### src/rtl/pir_pkg.sv
// rtl/pir_pkg.sv - shared constants and state encoding for the PIR scanner
// Contents:
//   LEVEL_W       width of a PIR level, shared with the motion controller
//   NUM_CH        number of PIR channels scanned by the shared ADC
//   MAX_LEVEL_DEF default upper clamp for raw samples
//   state_t       one-hot scanner states
package pir_pkg;

    localparam int LEVEL_W       = 7;
    localparam int NUM_CH        = 3;
    localparam int MAX_LEVEL_DEF = 100;

    typedef enum logic [4:0] {
        ST_IDLE    = 5'b00001,
        ST_START   = 5'b00010,
        ST_CONVERT = 5'b00100,
        ST_ACCUM   = 5'b01000,
        ST_NEXT    = 5'b10000
    } state_t;

endpackage

### src/rtl/pir_avg_channel.sv
// rtl/pir_avg_channel.sv - running average of one PIR channel
// Ports:
//   clk     system clock
//   rst_n   asynchronous active-low reset, clears history, sum and level
//   load    one-cycle strobe: push sample into history and refresh level
//   sample  clamped sample to accumulate
//   level   registered average of the last 2^AVG_LOG2 samples
module pir_avg_channel
    import pir_pkg::*;
#(
    parameter int AVG_LOG2 = 2
) (
    input  logic               clk,
    input  logic               rst_n,
    input  logic               load,
    input  logic [LEVEL_W-1:0] sample,
    output logic [LEVEL_W-1:0] level
);

    localparam int DEPTH = 1 << AVG_LOG2;
    localparam int SUM_W = LEVEL_W + AVG_LOG2;

    logic [LEVEL_W-1:0] hist_q [DEPTH];
    logic [SUM_W-1:0]   sum_q;
    logic [SUM_W-1:0]   sum_d;

    // The intermediate subtraction may wrap, but the final sum always fits
    // because it is the exact sum of DEPTH samples no wider than LEVEL_W.
    assign sum_d = sum_q - SUM_W'(hist_q[DEPTH-1]) + SUM_W'(sample);

    always_ff @(posedge clk or negedge rst_n) begin
        if (!rst_n) begin
            sum_q <= '0;
            level <= '0;
            for (int i = 0; i < DEPTH; i++) begin
                hist_q[i] <= '0;
            end
        end else if (load) begin
            hist_q[0] <= sample;
            for (int i = 1; i < DEPTH; i++) begin
                hist_q[i] <= hist_q[i-1];
            end
            sum_q <= sum_d;
            level <= sum_d[SUM_W-1:AVG_LOG2];
        end
    end

endmodule

### src/rtl/pir_sensor_scanner.sv
// rtl/pir_sensor_scanner.sv - shared-ADC scanner with clamp and per-channel averaging
// Ports:
//   clk          system clock
//   rst_n        asynchronous active-low reset
//   enable       scanning enable; low forces IDLE and clears tick/channel
//   adc_data     raw conversion result, used only with adc_done
//   adc_done     single-cycle conversion-complete strobe
//   adc_start    single-cycle conversion request (high in START)
//   adc_ch       channel under conversion, 0..2
//   pir_sensor_1 averaged level, channel 0
//   pir_sensor_2 averaged level, channel 1
//   pir_sensor_3 averaged level, channel 2
//   sample_valid one-cycle pulse after a complete scan
//   adc_fault    sticky ADC timeout flag, cleared only by reset
module pir_sensor_scanner
    import pir_pkg::*;
#(
    parameter int SAMPLE_DIV  = 50,
    parameter int AVG_LOG2    = 2,
    parameter int ADC_TIMEOUT = 31,
    parameter int MAX_LEVEL   = MAX_LEVEL_DEF
) (
    input  logic               clk,
    input  logic               rst_n,
    input  logic               enable,
    input  logic [LEVEL_W-1:0] adc_data,
    input  logic               adc_done,
    output logic               adc_start,
    output logic [1:0]         adc_ch,
    output logic [LEVEL_W-1:0] pir_sensor_1,
    output logic [LEVEL_W-1:0] pir_sensor_2,
    output logic [LEVEL_W-1:0] pir_sensor_3,
    output logic               sample_valid,
    output logic               adc_fault
);

    localparam int TICK_W = $clog2(SAMPLE_DIV);
    localparam int TMO_W  = $clog2(ADC_TIMEOUT + 1);

    localparam logic [TICK_W-1:0]  TICK_LAST = TICK_W'(SAMPLE_DIV - 1);
    localparam logic [TMO_W-1:0]   TMO_LAST  = TMO_W'(ADC_TIMEOUT - 1);
    localparam logic [LEVEL_W-1:0] MAX_L     = LEVEL_W'(MAX_LEVEL);
    localparam logic [1:0]         CH_LAST   = 2'(NUM_CH - 1);

    state_t             state_q, state_d;
    logic [TICK_W-1:0]  tick_q;
    logic [TMO_W-1:0]   tmo_q;
    logic [1:0]         ch_q;
    logic [LEVEL_W-1:0] sample_q;
    logic               valid_q;
    logic               fault_q;
    logic               tick;
    logic               tmo_hit;
    logic [LEVEL_W-1:0] level [NUM_CH];

    assign tick    = enable && (tick_q == TICK_LAST);
    // The timeout fires on the last allowed CONVERT cycle; a done strobe in
    // that same cycle still wins.
    assign tmo_hit = (tmo_q == TMO_LAST) && !adc_done;

    always_ff @(posedge clk or negedge rst_n) begin
        if (!rst_n) begin
            state_q <= ST_IDLE;
        end else begin
            state_q <= state_d;
        end
    end

    always_comb begin
        state_d = state_q;
        if (!enable) begin
            state_d = ST_IDLE;
        end else begin
            case (state_q)
                ST_IDLE:    if (tick) state_d = ST_START;
                ST_START:   state_d = ST_CONVERT;
                ST_CONVERT: begin
                    if (adc_done) begin
                        state_d = ST_ACCUM;
                    end else if (tmo_hit) begin
                        state_d = ST_NEXT;
                    end
                end
                ST_ACCUM:   state_d = ST_NEXT;
                ST_NEXT:    state_d = (ch_q == CH_LAST) ? ST_IDLE : ST_START;
                default:    state_d = ST_IDLE;
            endcase
        end
    end

    // Tick counter runs freely while enabled; ticks seen outside IDLE are
    // simply not acted on, so they are dropped rather than queued.
    always_ff @(posedge clk or negedge rst_n) begin
        if (!rst_n) begin
            tick_q <= '0;
        end else if (!enable || tick_q == TICK_LAST) begin
            tick_q <= '0;
        end else begin
            tick_q <= tick_q + TICK_W'(1);
        end
    end

    always_ff @(posedge clk or negedge rst_n) begin
        if (!rst_n) begin
            tmo_q    <= '0;
            ch_q     <= '0;
            sample_q <= '0;
            valid_q  <= 1'b0;
            fault_q  <= 1'b0;
        end else begin
            valid_q <= enable && (state_q == ST_NEXT) && (ch_q == CH_LAST);

            if (!enable) begin
                ch_q  <= '0;
                tmo_q <= '0;
            end else begin
                case (state_q)
                    ST_START: tmo_q <= '0;
                    ST_CONVERT: begin
                        tmo_q <= tmo_q + TMO_W'(1);
                        if (adc_done) begin
                            sample_q <= (adc_data > MAX_L) ? MAX_L : adc_data;
                        end else if (tmo_hit) begin
                            fault_q <= 1'b1;
                        end
                    end
                    ST_NEXT: ch_q <= (ch_q == CH_LAST) ? 2'd0 : ch_q + 2'd1;
                    default: ;
                endcase
            end
        end
    end

    for (genvar i = 0; i < NUM_CH; i++) begin : g_ch
        logic load;
        assign load = enable && (state_q == ST_ACCUM) && (ch_q == 2'(i));

        pir_avg_channel #(
            .AVG_LOG2 (AVG_LOG2)
        ) u_avg (
            .clk    (clk),
            .rst_n  (rst_n),
            .load   (load),
            .sample (sample_q),
            .level  (level[i])
        );
    end

    assign adc_start    = (state_q == ST_START);
    assign adc_ch       = ch_q;
    assign pir_sensor_1 = level[0];
    assign pir_sensor_2 = level[1];
    assign pir_sensor_3 = level[2];
    assign sample_valid = valid_q;
    assign adc_fault    = fault_q;

endmodule

### config.mk
export PLATFORM = ihp-sg13g2
export DESIGN_NAME = pir_sensor_scanner
export DESIGN_NICKNAME = d
export VERILOG_FILES = /design/src/rtl/pir_pkg.sv /design/src/rtl/pir_avg_channel.sv /design/src/rtl/pir_sensor_scanner.sv
export SDC_FILE = /design/constraint.sdc
export NUM_CORES = 1
export LEC_CHECK = 0
export ABC_AREA = 1
export BUFFER_PORTS_ARGS = -buffer_cell sg13g2_buf_2
export CAP_MARGIN = 10
export CORE_MARGIN = 20
export CORE_UTILIZATION = 65
export CTS_BUF_LIST = sg13g2_buf_16
export CTS_CLUSTER_SIZE = 7
export DETAILED_ROUTE_END_ITERATION = 10
export GPL_TIMING_DRIVEN = 0
export PLACE_DENSITY = 0.87
export REMOVE_ABC_BUFFERS = 1
export SETUP_SLACK_MARGIN = 0.02
export SLEW_MARGIN = 10
export SYNTH_ARGS = -nofsm -noshare
export SYNTH_HDL_FRONTEND = slang
export SYNTH_SLANG_ARGS = --single-unit
### constraint.sdc
create_clock -name clk -period 2.8 [get_ports clk]
set_input_delay 0.56 -clock clk [delete_from_list [all_inputs] [get_ports clk]]
set_output_delay 0.56 -clock clk [all_outputs]
set_load 0.01 [all_outputs]
### ihp-sg13g2_excerpts/config.mk
# Excerpt of ihp-sg13g2/config.mk
# The design's config.mk overrides what is set with ?=.
export DONT_USE_CELLS += \
sg13g2_lgcp_1 \
sg13g2_sighold \
sg13g2_slgcp_1 \
sg13g2_dfrbp_2
export MIN_ROUTING_LAYER    ?= Metal2
export MAX_ROUTING_LAYER    ?= Metal5
### ihp-sg13g2_excerpts/tech.lef
# Excerpt of ihp-sg13g2/lef/sg13g2_tech.lef
LAYER Metal2
  TYPE ROUTING ;
  DIRECTION VERTICAL ;
  PITCH 0.48 ;
  WIDTH 0.20 ;
END Metal2
LAYER Metal3
  TYPE ROUTING ;
  DIRECTION HORIZONTAL ;
  PITCH 0.42 ;
  WIDTH 0.20 ;
END Metal3
LAYER Metal4
  TYPE ROUTING ;
  DIRECTION VERTICAL ;
  PITCH 0.48 ;
  WIDTH 0.20 ;
END Metal4
LAYER Metal5
  TYPE ROUTING ;
  DIRECTION HORIZONTAL ;
  PITCH 0.42 ;
  WIDTH 0.20 ;
END Metal5
# Excerpt of ihp-sg13g2/lef/sg13g2_stdcell.lef
SITE CoreSite
  CLASS CORE ;
  SIZE 0.48 BY 3.78 ;
END CoreSite
### ihp-sg13g2_excerpts/setRC.tcl
# Excerpt of ihp-sg13g2/setRC.tcl
# kohm/um and pF/um, for estimates until the routed wires are extracted.
set_layer_rc -layer Metal2 -resistance 2.53519E-03 -capacitance 1.69121E-04
set_layer_rc -layer Metal3 -resistance 1.54329E-03 -capacitance 1.82832E-04
set_layer_rc -layer Metal4 -resistance 6.31424E-04 -capacitance 1.66454E-04
set_layer_rc -layer Metal5 -resistance 6.84051E-04 -capacitance 8.57431E-05
set_wire_rc -signal -resistance 2.07259E-03 -capacitance 1.73072E-04
set_wire_rc -clock -resistance 2.48603E-03 -capacitance 1.44812E-04
### ihp-sg13g2_excerpts/cells.lib
/* Parts of the Liberty data used for synthesis and timing (excerpt, values as in the source).
   Cells: for some kinds of gate, the type with the most total area after synthesis of the first
   run. It also covers part of the worst setup path after synthesis of the first run. Delay tables
   are given for some arcs of that path, cut to the rows and columns near its slews and loads. Of an
   arc's conditions, only those that set its delay on the path are kept. Further tables are
   examples, with their first few index points only. Other cells, attributes and tables are omitted.
   */
/* ihp-sg13g2/lib/sg13g2_stdcell_typ_1p20V_25C.lib */
library (sg13g2_stdcell_typ_1p20V_25C) {
  delay_model : table_lookup;
  capacitive_load_unit (1,pf);
  leakage_power_unit : "1pW";
  time_unit : "1ns";
  voltage_unit : "1V";
  nom_temperature : 25;
  nom_voltage : 1.2;
  operating_conditions (sg13g2_stdcell_typ_1p20V_25C) {
    process : 1;
    temperature : 25;
    voltage : 1.2;
  }
  power_lut_template (POWER_7x7ds1) {
    variable_1 : input_transition_time;
    variable_2 : total_output_net_capacitance;
  }
  lu_table_template (TIMING_DELAY_7x7ds1) {
    variable_1 : input_net_transition;
    variable_2 : total_output_net_capacitance;
  }
  power_lut_template (passive_POWER_7x1ds1) {
    variable_1 : input_transition_time;
  }
  cell (sg13g2_buf_16) {
    area : 45.36;
    pin (X) {
      direction : "output";
      function : "A";
      timing () {
        related_pin : "A";
        timing_sense : positive_unate;
        timing_type : combinational;
        cell_rise (TIMING_DELAY_7x7ds1) {
          index_1 ("0.0186, 0.0966, 0.174");
          index_2 ("0.001, 0.3744");
          values ( \
            "0.0559696, 0.129942", \
            "0.09361, 0.168776", \
            "0.118026, 0.195208" \
          );
        }
      }
    }
    pin (A) {
      direction : "input";
      capacitance : 0.0170499;
    }
  }
  cell (sg13g2_dfrbpq_1) {
    area : 48.9888;
    cell_leakage_power : 510.516;
    pin (Q) {
      direction : "output";
      function : "IQ";
      timing () {
        related_pin : "CLK";
        timing_sense : non_unate;
        timing_type : rising_edge;
        cell_rise (TIMING_DELAY_7x7ds1) {
          index_1 ("0.0186, 0.0966");
          index_2 ("0.001, 0.0234");
          values ( \
            "0.156312, 0.221556", \
            "0.193883, 0.259702" \
          );
        }
      }
    }
    pin (CLK) {
      direction : "input";
      capacitance : 0.00276968;
      internal_power () {
        rise_power (passive_POWER_7x1ds1) {
          index_1 ("0.0186, 0.0966, 0.174");
          values ( \
            "0.0110468, 0.0106605, 0.0106869" \
          );
        }
      }
    }
    pin (D) {
      direction : "input";
      capacitance : 0.00141962;
    }
    pin (RESET_B) {
      direction : "input";
      capacitance : 0.00508666;
    }
    ff (IQ,IQN) {
      clear : "RESET_B'";
      clocked_on : "CLK";
      next_state : "D";
    }
  }
  cell (sg13g2_mux2_1) {
    area : 18.144;
    cell_leakage_power : 246.339;
    pin (X) {
      direction : "output";
      function : "(!S*A0)+(S*A1)";
    }
    pin (A0) {
      direction : "input";
      capacitance : 0.00278055;
    }
    pin (A1) {
      direction : "input";
      capacitance : 0.00288461;
    }
    pin (S) {
      direction : "input";
      capacitance : 0.00505031;
    }
  }
  cell (sg13g2_nand2_1) {
    area : 7.2576;
    cell_leakage_power : 81.2456;
    pin (Y) {
      direction : "output";
      function : "!(A*B)";
      internal_power () {
        related_pin : "B";
        rise_power (POWER_7x7ds1) {
          index_1 ("0.0186, 0.0966, 0.174");
          index_2 ("0.001, 0.0234, 0.039");
          values ( \
            "0.00191815, 0.00206323, 0.00203896", \
            "0.00176814, 0.00192937, 0.00193448", \
            "0.00188254, 0.00186873, 0.00190522" \
          );
        }
      }
    }
    pin (A) {
      direction : "input";
      capacitance : 0.00288593;
    }
    pin (B) {
      direction : "input";
      capacitance : 0.00297812;
    }
  }
  cell (sg13g2_nand3_1) {
    area : 9.072;
    pin (Y) {
      direction : "output";
      function : "!(A*B*C)";
      timing () {
        related_pin : "A";
        timing_sense : negative_unate;
        timing_type : combinational;
        cell_rise (TIMING_DELAY_7x7ds1) {
          index_1 ("0.0186, 0.0966");
          index_2 ("0.001, 0.0234");
          values ( \
            "0.0256186, 0.0893872", \
            "0.0492942, 0.132368" \
          );
        }
      }
    }
    pin (A) {
      direction : "input";
      capacitance : 0.00287977;
    }
    pin (B) {
      direction : "input";
      capacitance : 0.00300949;
    }
    pin (C) {
      direction : "input";
      capacitance : 0.00297917;
    }
  }
  cell (sg13g2_o21ai_1) {
    area : 9.072;
    cell_leakage_power : 126.64;
    pin (Y) {
      direction : "output";
      function : "!((A1+A2)*B1)";
      timing () {
        related_pin : "A1";
        timing_sense : negative_unate;
        timing_type : combinational;
        cell_fall (TIMING_DELAY_7x7ds1) {
          index_1 ("0.0186, 0.0966, 0.174");
          index_2 ("0.001, 0.0234");
          values ( \
            "0.0463427, 0.141384", \
            "0.0732122, 0.176555", \
            "0.089886, 0.206298" \
          );
        }
      }
    }
    pin (A1) {
      direction : "input";
      capacitance : 0.00337155;
    }
    pin (A2) {
      direction : "input";
      capacitance : 0.0033406;
    }
    pin (B1) {
      direction : "input";
      capacitance : 0.00320963;
    }
  }
  cell (sg13g2_xnor2_1) {
    area : 14.5152;
    cell_leakage_power : 194.767;
    pin (Y) {
      direction : "output";
      function : "!(A^B)";
      timing () {
        related_pin : "A";
        timing_sense : positive_unate;
        timing_type : combinational;
        when : "B";
        cell_rise (TIMING_DELAY_7x7ds1) {
          index_1 ("0.0186, 0.0966");
          index_2 ("0.001, 0.0234");
          values ( \
            "0.0729248, 0.140903", \
            "0.10391, 0.172873" \
          );
        }
      }
    }
    pin (A) {
      direction : "input";
      capacitance : 0.00562179;
    }
    pin (B) {
      direction : "input";
      capacitance : 0.00508831;
    }
  }
}
# [Yosys cells after proc, flatten, opt, wreduce, memory -nomap -nowiden]
# Index checks and enable logic that the tools add are counted.
[op_classes] add_sub_neg=9 order_cmp=1 eq_ne=13 muxes=13 bitwise=1 reduce_logical=15
[ops] op="$add A9 B7 Y9" n=3
[ops] op="$sub A9 B7 Y9" n=3
[ops] op="$mux W5" n=5
[ops] op="$pmux W5 S5" n=1
[ops] op="$eq A5 B5 Y1 const B" n=2
[ops] op="$pmux W5 S2" n=1
[ops] op="$logic_and A1 B1 Y1" n=8
[ops] op="$mux W2" n=4
[ops] op="$gt A7 B7 Y1 const B" n=1
[ops] op="$mux W7" n=1
[ops] op="$add A6 B1 Y6 const B" n=1
[ops] op="$eq A6 B6 Y1 const B" n=1
[ops] op="$mux W6" n=1
[ops] op="$add A5 B1 Y5 const B" n=1
[ops] op="$eq A5 B1 Y1 const B" n=1
[ops] op="$eq A5 B2 Y1 const B" n=1
[ops] op="$eq A5 B3 Y1 const B" n=1
[ops] op="$eq A5 B4 Y1 const B" n=1
[ops] op="$ne A4 B4 Y1 const B" n=1
[ops] op="$reduce_and A4 Y1" n=1
[ops] op="$ne A3 B1 Y1 const B" n=1
[ops] op="$ne A3 B3 Y1 const B" n=1
[ops] op="$reduce_and A3 Y1" n=1
[ops] op="$add A2 B1 Y2 const B" n=1
[ops] op="other kinds (8)" n=9
[totals] regBits=159 input_bits=11 output_inout_bits=26 word_cells=77

# [Logic depth before layout (Yosys ltp)]
# Gate-level depths: netlist of the first run.
[logic_depth] depth_word=6 depth_mapped=20 mapped_depth_nobuf=19

# [Hierarchy]
# Synthesis of the first run repeated with hierarchy kept, for this count alone.
[unflattened] hier_cells=726 area_unflattened_um2=12542.9
[by_module_without_submodules] module="pir_avg_channel" n_inst=3 cells_per_inst=188 area_per_inst_um2=3362.1 seq_area_each_um2=1812.6
[by_module_without_submodules] module="pir_sensor_scanner" n_inst=1 cells_per_inst=162 area_per_inst_um2=2456.7 seq_area_each_um2=1322.7

# [Worst setup path after synthesis of the first run]
# No wires, ideal clock.
[synth_timing] path_type="register -> register" from="register sample_q[1]" to="register g_ch[2].u_avg.sum_q[8]" setup_time_ns=0.119 arrival_ns=1.351 required_time_ns=2.681 slack_ns=1.329 stages_incl_launch_ff=19 n_path_buf=1 period_less_slack_ns=1.471 cell_sequence="dfrbpq_1 buf_16 xnor2_1 nand2_2 o21ai_1 xor2_1 o21ai_1 nand2_2 nand2_2 nand2_2 nand2_2 nand2_2 nand2_2 nand2_2 nand3_1 nand2_1 nand2_2 nand3_1 nand2_1"
[synth_between] elab_chain_cells=1
[synth_rtl] item="start, declared" line="pir_sensor_scanner.sv:49" text="logic [LEVEL_W-1:0] sample_q;"
[synth_rtl] item="start signal, assigned" line="pir_sensor_scanner.sv:122" text="sample_q <= (adc_data > MAX_L) ? MAX_L : adc_data;"
[synth_rtl] item="$add A9 B7 Y9" line="pir_avg_channel.sv:29" text="assign sum_d = sum_q - SUM_W'(hist_q[DEPTH-1]) + SUM_W'(sample);"
[synth_rtl] item="end signal, assigned" line="pir_avg_channel.sv:43" text="sum_q <= sum_d;"
[synth_rtl] item="end, declared" line="pir_avg_channel.sv:24" text="logic [SUM_W-1:0] sum_q;"
# Every way passes these cells.
# A chain may end at the register's enable or synchronous reset.

# [Final worst setup path of the first run]
[layout_timing] from="register state_q[0]" to="register g_ch[1].u_avg.level[0]"
[layout_between] elab_chain_cells=3
[layout_rtl] item="start, declared" line="pir_sensor_scanner.sv:45" text="state_t state_q, state_d;"
[layout_rtl] item="start signal, assigned" line="pir_sensor_scanner.sv:65" text="state_q <= state_d;"
[layout_rtl] item="$eq A5 B4 Y1" line="pir_sensor_scanner.sv:136" text="assign load = enable && (state_q == ST_ACCUM) && (ch_q == 2'(i));"
[layout_rtl] item="$logic_and A1 B1 Y1 (2 in series)" line="pir_sensor_scanner.sv:136"
[layout_rtl] item="end signal, assigned" line="pir_avg_channel.sv:44" text="level <= sum_d[SUM_W-1:AVG_LOG2];"
[layout_rtl] item="end, declared" line="pir_avg_channel.sv:17" text="output logic [LEVEL_W-1:0] level"
# Every way passes these cells.

# [The excerpt's cells in the synthesized netlist of the first run]
[synth_cells_by_type] cell="dfrbpq_1" n=138 total_area_um2=6760.5
[synth_cells_by_type] cell="nand2_1" n=111 total_area_um2=805.6
[synth_cells_by_type] cell="o21ai_1" n=80 total_area_um2=725.8
[synth_cells_by_type] cell="mux2_1" n=39 total_area_um2=707.6
[synth_cells_by_type] cell="xnor2_1" n=39 total_area_um2=566.1
[synth_cells_by_type] cell="nand3_1" n=19 total_area_um2=172.4
[synth_cells_by_type] cell="buf_16" n=1 total_area_um2=45.4
[synth_cells_by_type] cell="types not in the excerpt (20)" n=296 total_area_um2=2636.3
[synth_cells_by_type] cell="all cells" n=723 total_area_um2=12419.5

# [Cell delays on the worst setup path before layout of the first run]
# No wires, ideal clock.
[synth_launch] path_type="register -> register" launch_clk_at_ns=0.0000
[synth_path_arcs] cell="dfrbpq_1" pins="CLK to Q" edges="rise to rise" input_transition_ns=0.0000 fanout=1 load_pF=0.0173 cell_delay_ns=0.1948 out_arrival_ns=0.1948
[synth_path_arcs] cell="buf_16" pins="A to X" edges="rise to rise" input_transition_ns=0.0798 fanout=7 load_pF=0.0482 cell_delay_ns=0.0950 out_arrival_ns=0.2898
[synth_path_arcs] cell="xnor2_1" pins="A to Y" edges="rise to rise" input_transition_ns=0.0286 fanout=1 load_pF=0.0057 cell_delay_ns=0.0911 out_arrival_ns=0.3810
[synth_path_arcs] cell="nand2_2" pins="A to Y" edges="rise to fall" input_transition_ns=0.0840 fanout=2 load_pF=0.0060 cell_delay_ns=0.0581 out_arrival_ns=0.4390
[synth_path_arcs] cell="o21ai_1" pins="B1 to Y" edges="fall to rise" input_transition_ns=0.0422 fanout=2 load_pF=0.0084 cell_delay_ns=0.0608 out_arrival_ns=0.4999
[synth_path_arcs] cell="xor2_1" pins="B to X" edges="rise to rise" input_transition_ns=0.1213 fanout=3 load_pF=0.0100 cell_delay_ns=0.1656 out_arrival_ns=0.6655
[synth_path_arcs] cell="o21ai_1" pins="A1 to Y" edges="rise to fall" input_transition_ns=0.1148 fanout=2 load_pF=0.0106 cell_delay_ns=0.1226 out_arrival_ns=0.7881
[synth_path_arcs] cell="nand2_2" pins="A to Y" edges="fall to rise" input_transition_ns=0.0886 fanout=1 load_pF=0.0057 cell_delay_ns=0.0460 out_arrival_ns=0.8341
[synth_path_arcs] cell="nand2_2" pins="A to Y" edges="rise to fall" input_transition_ns=0.0402 fanout=2 load_pF=0.0106 cell_delay_ns=0.0558 out_arrival_ns=0.8899
[synth_path_arcs] cell="nand2_2" pins="A to Y" edges="fall to rise" input_transition_ns=0.0470 fanout=1 load_pF=0.0057 cell_delay_ns=0.0349 out_arrival_ns=0.9248
[synth_path_arcs] cell="nand2_2" pins="A to Y" edges="rise to fall" input_transition_ns=0.0402 fanout=2 load_pF=0.0106 cell_delay_ns=0.0558 out_arrival_ns=0.9806
[synth_path_arcs] cell="nand2_2" pins="A to Y" edges="fall to rise" input_transition_ns=0.0470 fanout=1 load_pF=0.0057 cell_delay_ns=0.0349 out_arrival_ns=1.0154
[synth_path_arcs] cell="nand2_2" pins="A to Y" edges="rise to fall" input_transition_ns=0.0402 fanout=2 load_pF=0.0106 cell_delay_ns=0.0558 out_arrival_ns=1.0712
[synth_path_arcs] cell="nand2_2" pins="A to Y" edges="fall to rise" input_transition_ns=0.0470 fanout=2 load_pF=0.0058 cell_delay_ns=0.0351 out_arrival_ns=1.1063
[synth_path_arcs] cell="nand3_1" pins="A to Y" edges="rise to fall" input_transition_ns=0.0405 fanout=2 load_pF=0.0057 cell_delay_ns=0.0803 out_arrival_ns=1.1866
[synth_path_arcs] cell="nand2_1" pins="A to Y" edges="fall to rise" input_transition_ns=0.0743 fanout=1 load_pF=0.0057 cell_delay_ns=0.0544 out_arrival_ns=1.2410
[synth_path_arcs] cell="nand2_2" pins="A to Y" edges="rise to fall" input_transition_ns=0.0458 fanout=1 load_pF=0.0028 cell_delay_ns=0.0394 out_arrival_ns=1.2804
[synth_path_arcs] cell="nand3_1" pins="A to Y" edges="fall to rise" input_transition_ns=0.0267 fanout=1 load_pF=0.0029 cell_delay_ns=0.0337 out_arrival_ns=1.3141
[synth_path_arcs] cell="nand2_1" pins="A to Y" edges="rise to fall" input_transition_ns=0.0362 fanout=1 load_pF=0.0014 cell_delay_ns=0.0372 out_arrival_ns=1.3513
[synth_path_end] arrival_ns=1.3513 required_time_ns=2.6806 slack_ns=1.3293

==> run_results.csv, run 1 <==
group,metric,value,unit
route,firstDrtPassIters,5,
cells_and_area,mostFrequentLayoutCells,"dfrbpq_1, nand2_1, o21ai_1",
synthesis,synth_xor_area_share,8.181,%
clocking,cts_buffers,49,
timing,maxSlewViolCount,0,
timing,rsz0062_at_grt,"false",
setup_path,r2r_cells,14,
cells_and_area,multi_input_area,4975,um^2
cells_and_area,register_area,6760,um^2
clocking,clkSinkCount,138,
synthesis,ys_types,27,
synthesis,seq_area_frac_synth,54.43,%
hold_path,min_to,"adc_fault$_DFFE_PN0P_",
timing,postLayoutSetupSlackWorst,0.5593,ns
floorplanning,num_rows,35,
global_route,grt_pass1_vias,5578,
hold_path,hold_depth,1,
hold_path,hold_path_class,"reg2reg",
synthesis,synth_area,12420,um^2
clocking,cts.repair.resized,0,
route,vias_per_cell,6.729,
clocking,clkLatencyLatePin,0.28,ns
synthesis,synth-compound-area-share,9.671,%
setup_path,slowest_stage,"nor3_1",
synthesis,synth_cells,723,
outcome,violations,"fanout limit",
cells_and_area,stdcell_count,834,
route,via_count,5612,
global_route,grt_antenna_before_repair,0,
route,wire_per_inst,29.75,um
run,drv_cap,0,
cells_and_area,drive_above_1_share,14.27,%
floorplanning,io-pin-count,37,
cells_and_area,layout_commonest_cell,"dfrbpq_1",
global_route,grt_pass1_wl,39020,um
cells_and_area,syn2layout_area_growth,21.39,%
pwr,finalPower,0.006848,W
placement,globalplace.congestion,0.4877,
synthesis,synth_seq_cells,138,
timing,hold_viol,0,
setup_path,r2r-start,"state_q[0]$_DFFE_PN1P_",
setup_path,cp_common_cell,"buf_1",
setup_path,rrSetupSlack,0.56,ns
cells_and_area,diodes,0,
clocking,cts_root_buf,"buf_16",
floorplanning,initial_core_util,68.14,%
synthesis,synth_mux_area_share,5.698,%
clocking,clockBufferDepth,3,
hold_path,holdCritStartpoint,"adc_fault$_DFFE_PN0P_",
floorplanning,die_w,178.2,um
floorplanning,die_area,31770,um^2
global_route,grt_max_degree,17,
pwr,power.density,454.2,nW/um^2
placement,dp.cells,775,
global_route,grt_use_total,10.66,%
timing,fanout_violations,1,
floorplanning,coreArea,18230,um^2
timing,period_minus_slack,2.241,ns
global_route,grt-ovfl-total,0,
synthesis,synth_area_per_cell,17.18,um^2
route,drt_iter0_drc,324,
timing,tightest_slew,0.3422,ns
timing,holdWs,0.2829,ns
cells_and_area,nNetsFinal,837,
setup_path,worstSetupPathType,"reg2reg",
setup_path,r2r_end,"g_ch[1].u_avg.level[0]$_DFFE_PN0P_",
outcome,status,"finished, violations left",
clocking,clk_pin_slew,0.02,ns
setup_path,crit_path_cell_trace,"inv_1 > nor3_1 > inv_1 > nor3_1 > nand2_1 > buf_1 > buf_1 > buf_1 > buf_1 > inv_2 > buf_1 > o21ai_1 > a21oi_1 > a21o_1",
clocking,ctsHoldBuffers,0,
clocking,cts_tree,"done",
setup_path,cp-start-kind,"flop",
route,ant_nets,0,
timing,fin_crit_sh,80.02,%
setup_path,worstPathRequired,2.96,ns
setup_path,slowest_delay,0.28,ns
placement,port_buffers,36,
route,postRouteWirelength,24810,um
timing,skew,0.007306,ns
setup_path,end_kind,"flop",
floorplanning,die_h,178.2,um
synthesis,synth-simple-area-share,16.51,%
placement,preCtsSetupSlack,0.3477,ns
timing,max_freq,446.3,MHz
synthesis,synth_comb_area_leader,"simple AND/OR/NAND/NOR gates",
timing,worst_slew_margin_rel,86.35,%
cells_and_area,final_util,82.72,%
pwr,ir_drop,5.971,mV
timing,setup_violations,0,
floorplanning,n_tap_cell,0,
route,drc,0,
cells_and_area,fillers,534,
pwr,leakagePower,355.8,nW
synthesis,yosys_warnings,1,
setup_path,crit_fanout,8,
clocking,cts_htree_levels,5,
placement,dpl.hpwl,14790,um
setup_path,cp_data_arrival_time,2.40,ns
clocking,cts_setup_buffers,0,
flip-flops by register name, indices dropped and copies added (netlist names):
signal and cells:
adc_ch 2, adc_fault 1, g_ch.u_avg.hist_q 84, g_ch.u_avg.level 7, g_ch.u_avg.sum_q 20, sample_q 7, sample_valid 1, state_q 5
tick_q 6, tmo_q 5
metrics by stage:
stage	area [um^2]	setup TNS (ns)
2_1_floorplan	12060	0
3_3_place_gp	12390	-0.04154
3_5_place_dp	12800	0
4_1_cts	15080	0
5_1_grt	15080	0
6_report	15080	0
layout make-up:
class                      instances  area share (%)
timing repair buffer              93           4.910
inverter                          56           2.142
clock buffer                      49           14.74
clock inverter                    10          0.3611
multi-input combinational        488           33.00
sequential                       138           44.84
synth_stat cells:
| cell type | count | area [um^2] |
|---|---|---|
| buf_1 | 32 | 232.2 |
| a22oi_1 | 1 | 10.85 |
| nor3_1 | 13 | 117.9 |
| nand3_1 | 19 | 172.4 |
| buf_2 | 6 | 54.43 |
| xor2_1 | 31 | 450.0 |
| buf_4 | 2 | 29.03 |
| and2_1 | 2 | 18.14 |
| nor2_2 | 1 | 10.89 |
| inv_8 | 1 | 18.14 |
| nor2b_1 | 6 | 54.43 |
| nor4_1 | 5 | 54.43 |
| nor2_1 | 52 | 377.4 |
| mux2_1 | 39 | 707.6 |
| xnor2_1 | 39 | 566.1 |
| o21ai_1 | 80 | 725.8 |
| nand2_2 | 26 | 283.0 |
| inv_1 | 52 | 283.0 |
| nand2_1 | 111 | 805.6 |
| dfrbpq_1 | 138 | 6760 |
| nand3b_1 | 3 | 38.10 |
| nand2b_1 | 13 | 117.9 |
| a21o_1 | 6 | 76.20 |
| buf_16 | 1 | 45.36 |
| inv_2 | 3 | 21.77 |
| a21oi_1 | 38 | 344.7 |
| a21oi_2 | 3 | 43.55 |
per-layer routing:
layer / global-route usage (%) / wire length (um) / vias to the layer above / share of wire, %
Metal1: - / - / 2675 / -
Metal5: 0 / 2 / - / 0.0081
Metal4: 0.8467 / 1675 / 2 / 6.8
Metal3: 13.72 / 9168 / 269 / 37
Metal2: 30.15 / 13960 / 2666 / 56
where the power goes:
part,total [W],internal (W),switching [W]
clock,0.00344,0.00254,0.000901
combinational,0.000670,0.000247,0.000422
sequential,0.00273,0.00269,0.0000429
total,0.00685,0.00548,0.00137
critical path: cells and delay by family, from the launching register on:
kind / cells / cell delay [ns]
compound gates: 3 / 0.27
buf+inv: 8 / 1.10
flops: 1 / 0.18
simple gates: 3 / 0.57
worst max path at each step:
| stage | cells past startpoint | to | startpoint |
|---|---|---|---|
| finish | 14 | g_ch[1].u_avg.level[0]$_DFFE_PN0P_ | state_q[0]$_DFFE_PN1P_ |
| global route | 14 | g_ch[1].u_avg.level[0]$_DFFE_PN0P_ | state_q[0]$_DFFE_PN1P_ |
| CTS | 14 | g_ch[1].u_avg.level[0]$_DFFE_PN0P_ | state_q[0]$_DFFE_PN1P_ |
| detailed placement | 14 | g_ch[1].u_avg.level[0]$_DFFE_PN0P_ | enable |
| global placement | 8 | g_ch[1].u_avg.level[0]$_DFFE_PN0P_ | enable |
| floorplan | 7 | g_ch[1].u_avg.level[0]$_DFFE_PN0P_ | enable |
logic make-up (layout without fill, tap and decap cells):
| kind of cell | Yosys count | in the layout |
|---|---|---|
| compound gates | 128 | 128 |
| xor+xnor | 70 | 70 |
| buf+inv | 97 | 208 |
| flops | 138 | 138 |
| mux | 39 | 39 |
| simple gates | 251 | 251 |
Note: power is estimated with default switching activity, not from simulation.
==> inputs of run 2 (changes only) <==
Settings changed: ABC_AREA 1 to 0, CORE_UTILIZATION 65 to 56, PLACE_DENSITY 0.87 to 0.79.
Clock period 2.8 ns to 1.9 ns, I/O delays scaled along.
==> run_results.csv, run 2 <==
group,metric,value,unit
global_route,use_metal3,12.54,%
route,postRouteWirelength,24650,um
floorplanning,die_h,200.5,um
global_route,grt_max_degree,17,
global_route,grt_antenna_before_repair,0,
timing,tightest_slew,0.3200,ns
synthesis,synth_cells,854,
cells_and_area,layout_commonest_cell,"dfrbpq_1",
route,vias_per_cell,6.518,
setup_path,worstPathRequired,2.07,ns
pwr,leakagePower,628.5,nW
setup_path,slowest_stage,"a221oi_1",
floorplanning,io-pin-count,37,
synthesis,synth_seq_cells,138,
route,ant_nets,0,
cells_and_area,largest_register_ffs,84,
placement,dpl.hpwl,16540,um
setup_path,slowest_delay,0.24,ns
cells_and_area,mostFrequentLayoutCells,"dfrbpq_1, mux2_1, o21ai_1",
setup_path,end_kind,"flop",
cells_and_area,fillers,1053,
setup_path,crit_buf_inv,4,
timing,holdWs,0.2676,ns
setup_path,r2r-start,"sample_q[0]$_DFFE_PN0P_",
setup_path,crit_fanout,8,
timing,rsz0062_at_grt,"true",
global_route,grt_pass1_wl,39080,um
cells_and_area,syn2layout_area_growth,19.04,%
synthesis,yosys_warnings,1,
cells_and_area,multi_input_area,6791,um^2
outcome,violations,"fanout limit",
placement,postPlaceCellArea,14480,um^2
synthesis,ys_types,31,
clocking,cts_buffers,49,
synthesis,synth_top_area_share,46.88,%
pwr,power.density,524.2,nW/um^2
synthesis,yosysTopAreaCell,"dfrbpq_1",
setup_path,worstSetupPathType,"reg2reg",
timing,skew,0.01563,ns
floorplanning,initial_core_util,58.21,%
floorplanning,coreArea,24770,um^2
cells_and_area,register_area,6762,um^2
clocking,cts_tree,"done",
cells_and_area,design_area,17170,um^2
cells_and_area,drive_above_1_share,14.18,%
synthesis,seq_area_frac_synth,46.88,%
floorplanning,num_rows,41,
global_route,top_usage_layer,"Metal2",
global_route,grt_use_total,8.248,%
clocking,clockBufferDepth,3,
clocking,clkSinkCount,138,
floorplanning,die_w,200.5,um
route,drt_iter0_drc,284,
timing,maxSlewViolCount,0,
cells_and_area,final_util,69.30,%
timing,fanout_violations,1,
synthesis,ys_top_cells_by_area,"dfrbpq_1, mux2_1, xnor2_1",
route,via_count,6205,
hold_path,hold_path_class,"reg2reg",
cells_and_area,stdcell_count,952,
floorplanning,n_tap_cell,0,
floorplanning,die_area,40190,um^2
clocking,ctsHoldBuffers,0,
route,firstDrtPassIters,4,
hold_path,holdCritStartpoint,"g_ch[1].u_avg.level[6]$_DFFE_PN0P_",
clocking,clk_pin_slew,0.02,ns
placement,dp.cells,873,
synthesis,synth_area,14420,um^2
synthesis,synthTopCellsByCount,"dfrbpq_1, mux2_1, o21ai_1, nand2_1, xnor2_1",
timing,max_freq,557.7,MHz
clocking,cts_root_buf,"buf_16",
synthesis,yosys_most_used_dff,"dfrbpq_1",
timing,hold_viol,0,
setup_path,crit_path_cell_trace,"buf_4 > buf_8 > o21ai_1 > nand3_1 > and4_1 > a221oi_1 > buf_2 > a221oi_1 > nand3_1 > buf_2 > and3_1 > o21ai_1 > xnor2_1",
timing,period_minus_slack,1.793,ns
pwr,ir_drop,6.781,mV
cells_and_area,regMostFlops,"g_ch.u_avg.hist_q",
synthesis,synth.most_common_cell,"dfrbpq_1",
run,drv_cap,0,
clocking,clkLatencyLatePin,0.29,ns
global_route,grt_pass1_vias,6158,
setup_path,cp-start-kind,"flop",
timing,worst_slew_margin_rel,87.24,%
cells_and_area,diodes,0,
clocking,cts_htree_levels,5,
global_route,metal4_usage,0,%
route,drc,0,
cells_and_area,nNetsFinal,955,
placement,globalplace.congestion,0.4891,
route,wire_per_inst,25.90,um
outcome,status,"finished, violations left",
cells_and_area,top_regs,"g_ch.u_avg.hist_q: 84 flops, g_ch.u_avg.sum_q: 20 flops",
setup_path,crit_start,"sample_q[0]$_DFFE_PN0P_",
timing,fin_crit_sh,94.38,%
setup_path,crit_family,"compound AO/OA/AOI/OAI gates",
timing,final.setup.tns,0,ns
global_route,gr-usage-metal2,21.44,%
setup_path,cp_data_arrival_time,1.96,ns
placement,port_buffers,36,
timing,setup_violations,0,
global_route,grt-ovfl-total,0,
synthesis,synth_area_per_cell,16.89,um^2
==> run 2: cell count changes in the layout (fill, tap and decap cells not counted), moves of 19 or more <==
cell	change
a21o_1	+20
inv_1	-19
nand2_2	-26
xnor2_1	+25
mux2_1	+41
nand2_1	-45
==> run 2: routing by layer <==
layer | vias up | wire length, um
Metal5 | - | 12
Metal4 | 3 | 789
Metal3 | 159 | 10340
Metal2 | 2863 | 13510
Metal1 | 3180 | -
==> run 2: area by class of cell <==
| class | instances | area share [%] |
|---|---|---|
| clock buffers | 49 | 12.95 |
| inverters | 34 | 1.089 |
| repair buffers | 126 | 6.691 |
| multi-input cells | 595 | 39.56 |
| flip-flops and latches | 138 | 39.39 |
| clock inverters | 10 | 0.3171 |
==> run 2: logic make-up after synthesis <==
logic type,after synthesis,synth area share (%)
mux,80,10.07
simple gates,276,17.05
compound gates,153,10.70
buf+inv,121,6.643
xor+xnor,86,8.656
flops,138,46.88
==> run 2: worst reg2reg max path, stage delays in order (launching register included) <==
cell      delay, ns
dfrbpq_1       0.18
buf_4          0.11
buf_8          0.09
o21ai_1        0.08
nand3_1        0.08
and4_1         0.16
a221oi_1       0.07
buf_2          0.11
a221oi_1       0.24
nand3_1        0.13
buf_2          0.12
and3_1         0.08
o21ai_1        0.12
xnor2_1        0.11
==> run 2: through the flow <==
stage,worst slack [ns],power [W]
after floorplan,-0.4128,0.003944
after global placement,-1.223,0.004001
after detailed placement,-0.5247,0.004004
after CTS,0.03291,0.009014
after global routing,-0.02702,0.009177
final,0.1068,0.008999
==> run 2: path summary, 6_finish.rpt <==
path	to	slack (ns)	cells past startpoint
worst max register to register	g_ch[1].u_avg.level[6]$_DFFE_PN0P_	0.11	13
min in group asynchronous	g_ch[1].u_avg.level[5]$_DFFE_PN0P_	0.56	3
worst max-delay path	g_ch[1].u_avg.level[6]$_DFFE_PN0P_	0.11	13
worst min register to register	g_ch[1].u_avg.level[6]$_DFFE_PN0P_	0.27	1
max in group asynchronous	g_ch[2].u_avg.hist_q[23]$_DFFE_PN0P_	0.56	6
worst min-delay path	g_ch[1].u_avg.level[6]$_DFFE_PN0P_	0.27	1
==> run 2: what timing repair did <==
action / in CTS / in global routing
setup buffers: 8 / 13
setup endpoints to repair: 52 / 48
pin swaps: 7 / 20
resized for setup: 25 / 31
==> run 2: report_power, final <==
part,switching [W],internal [W]
clock,0.00128,0.00374
combinational,0.0000545,0.0000173
sequential,0.00000297,0.00390
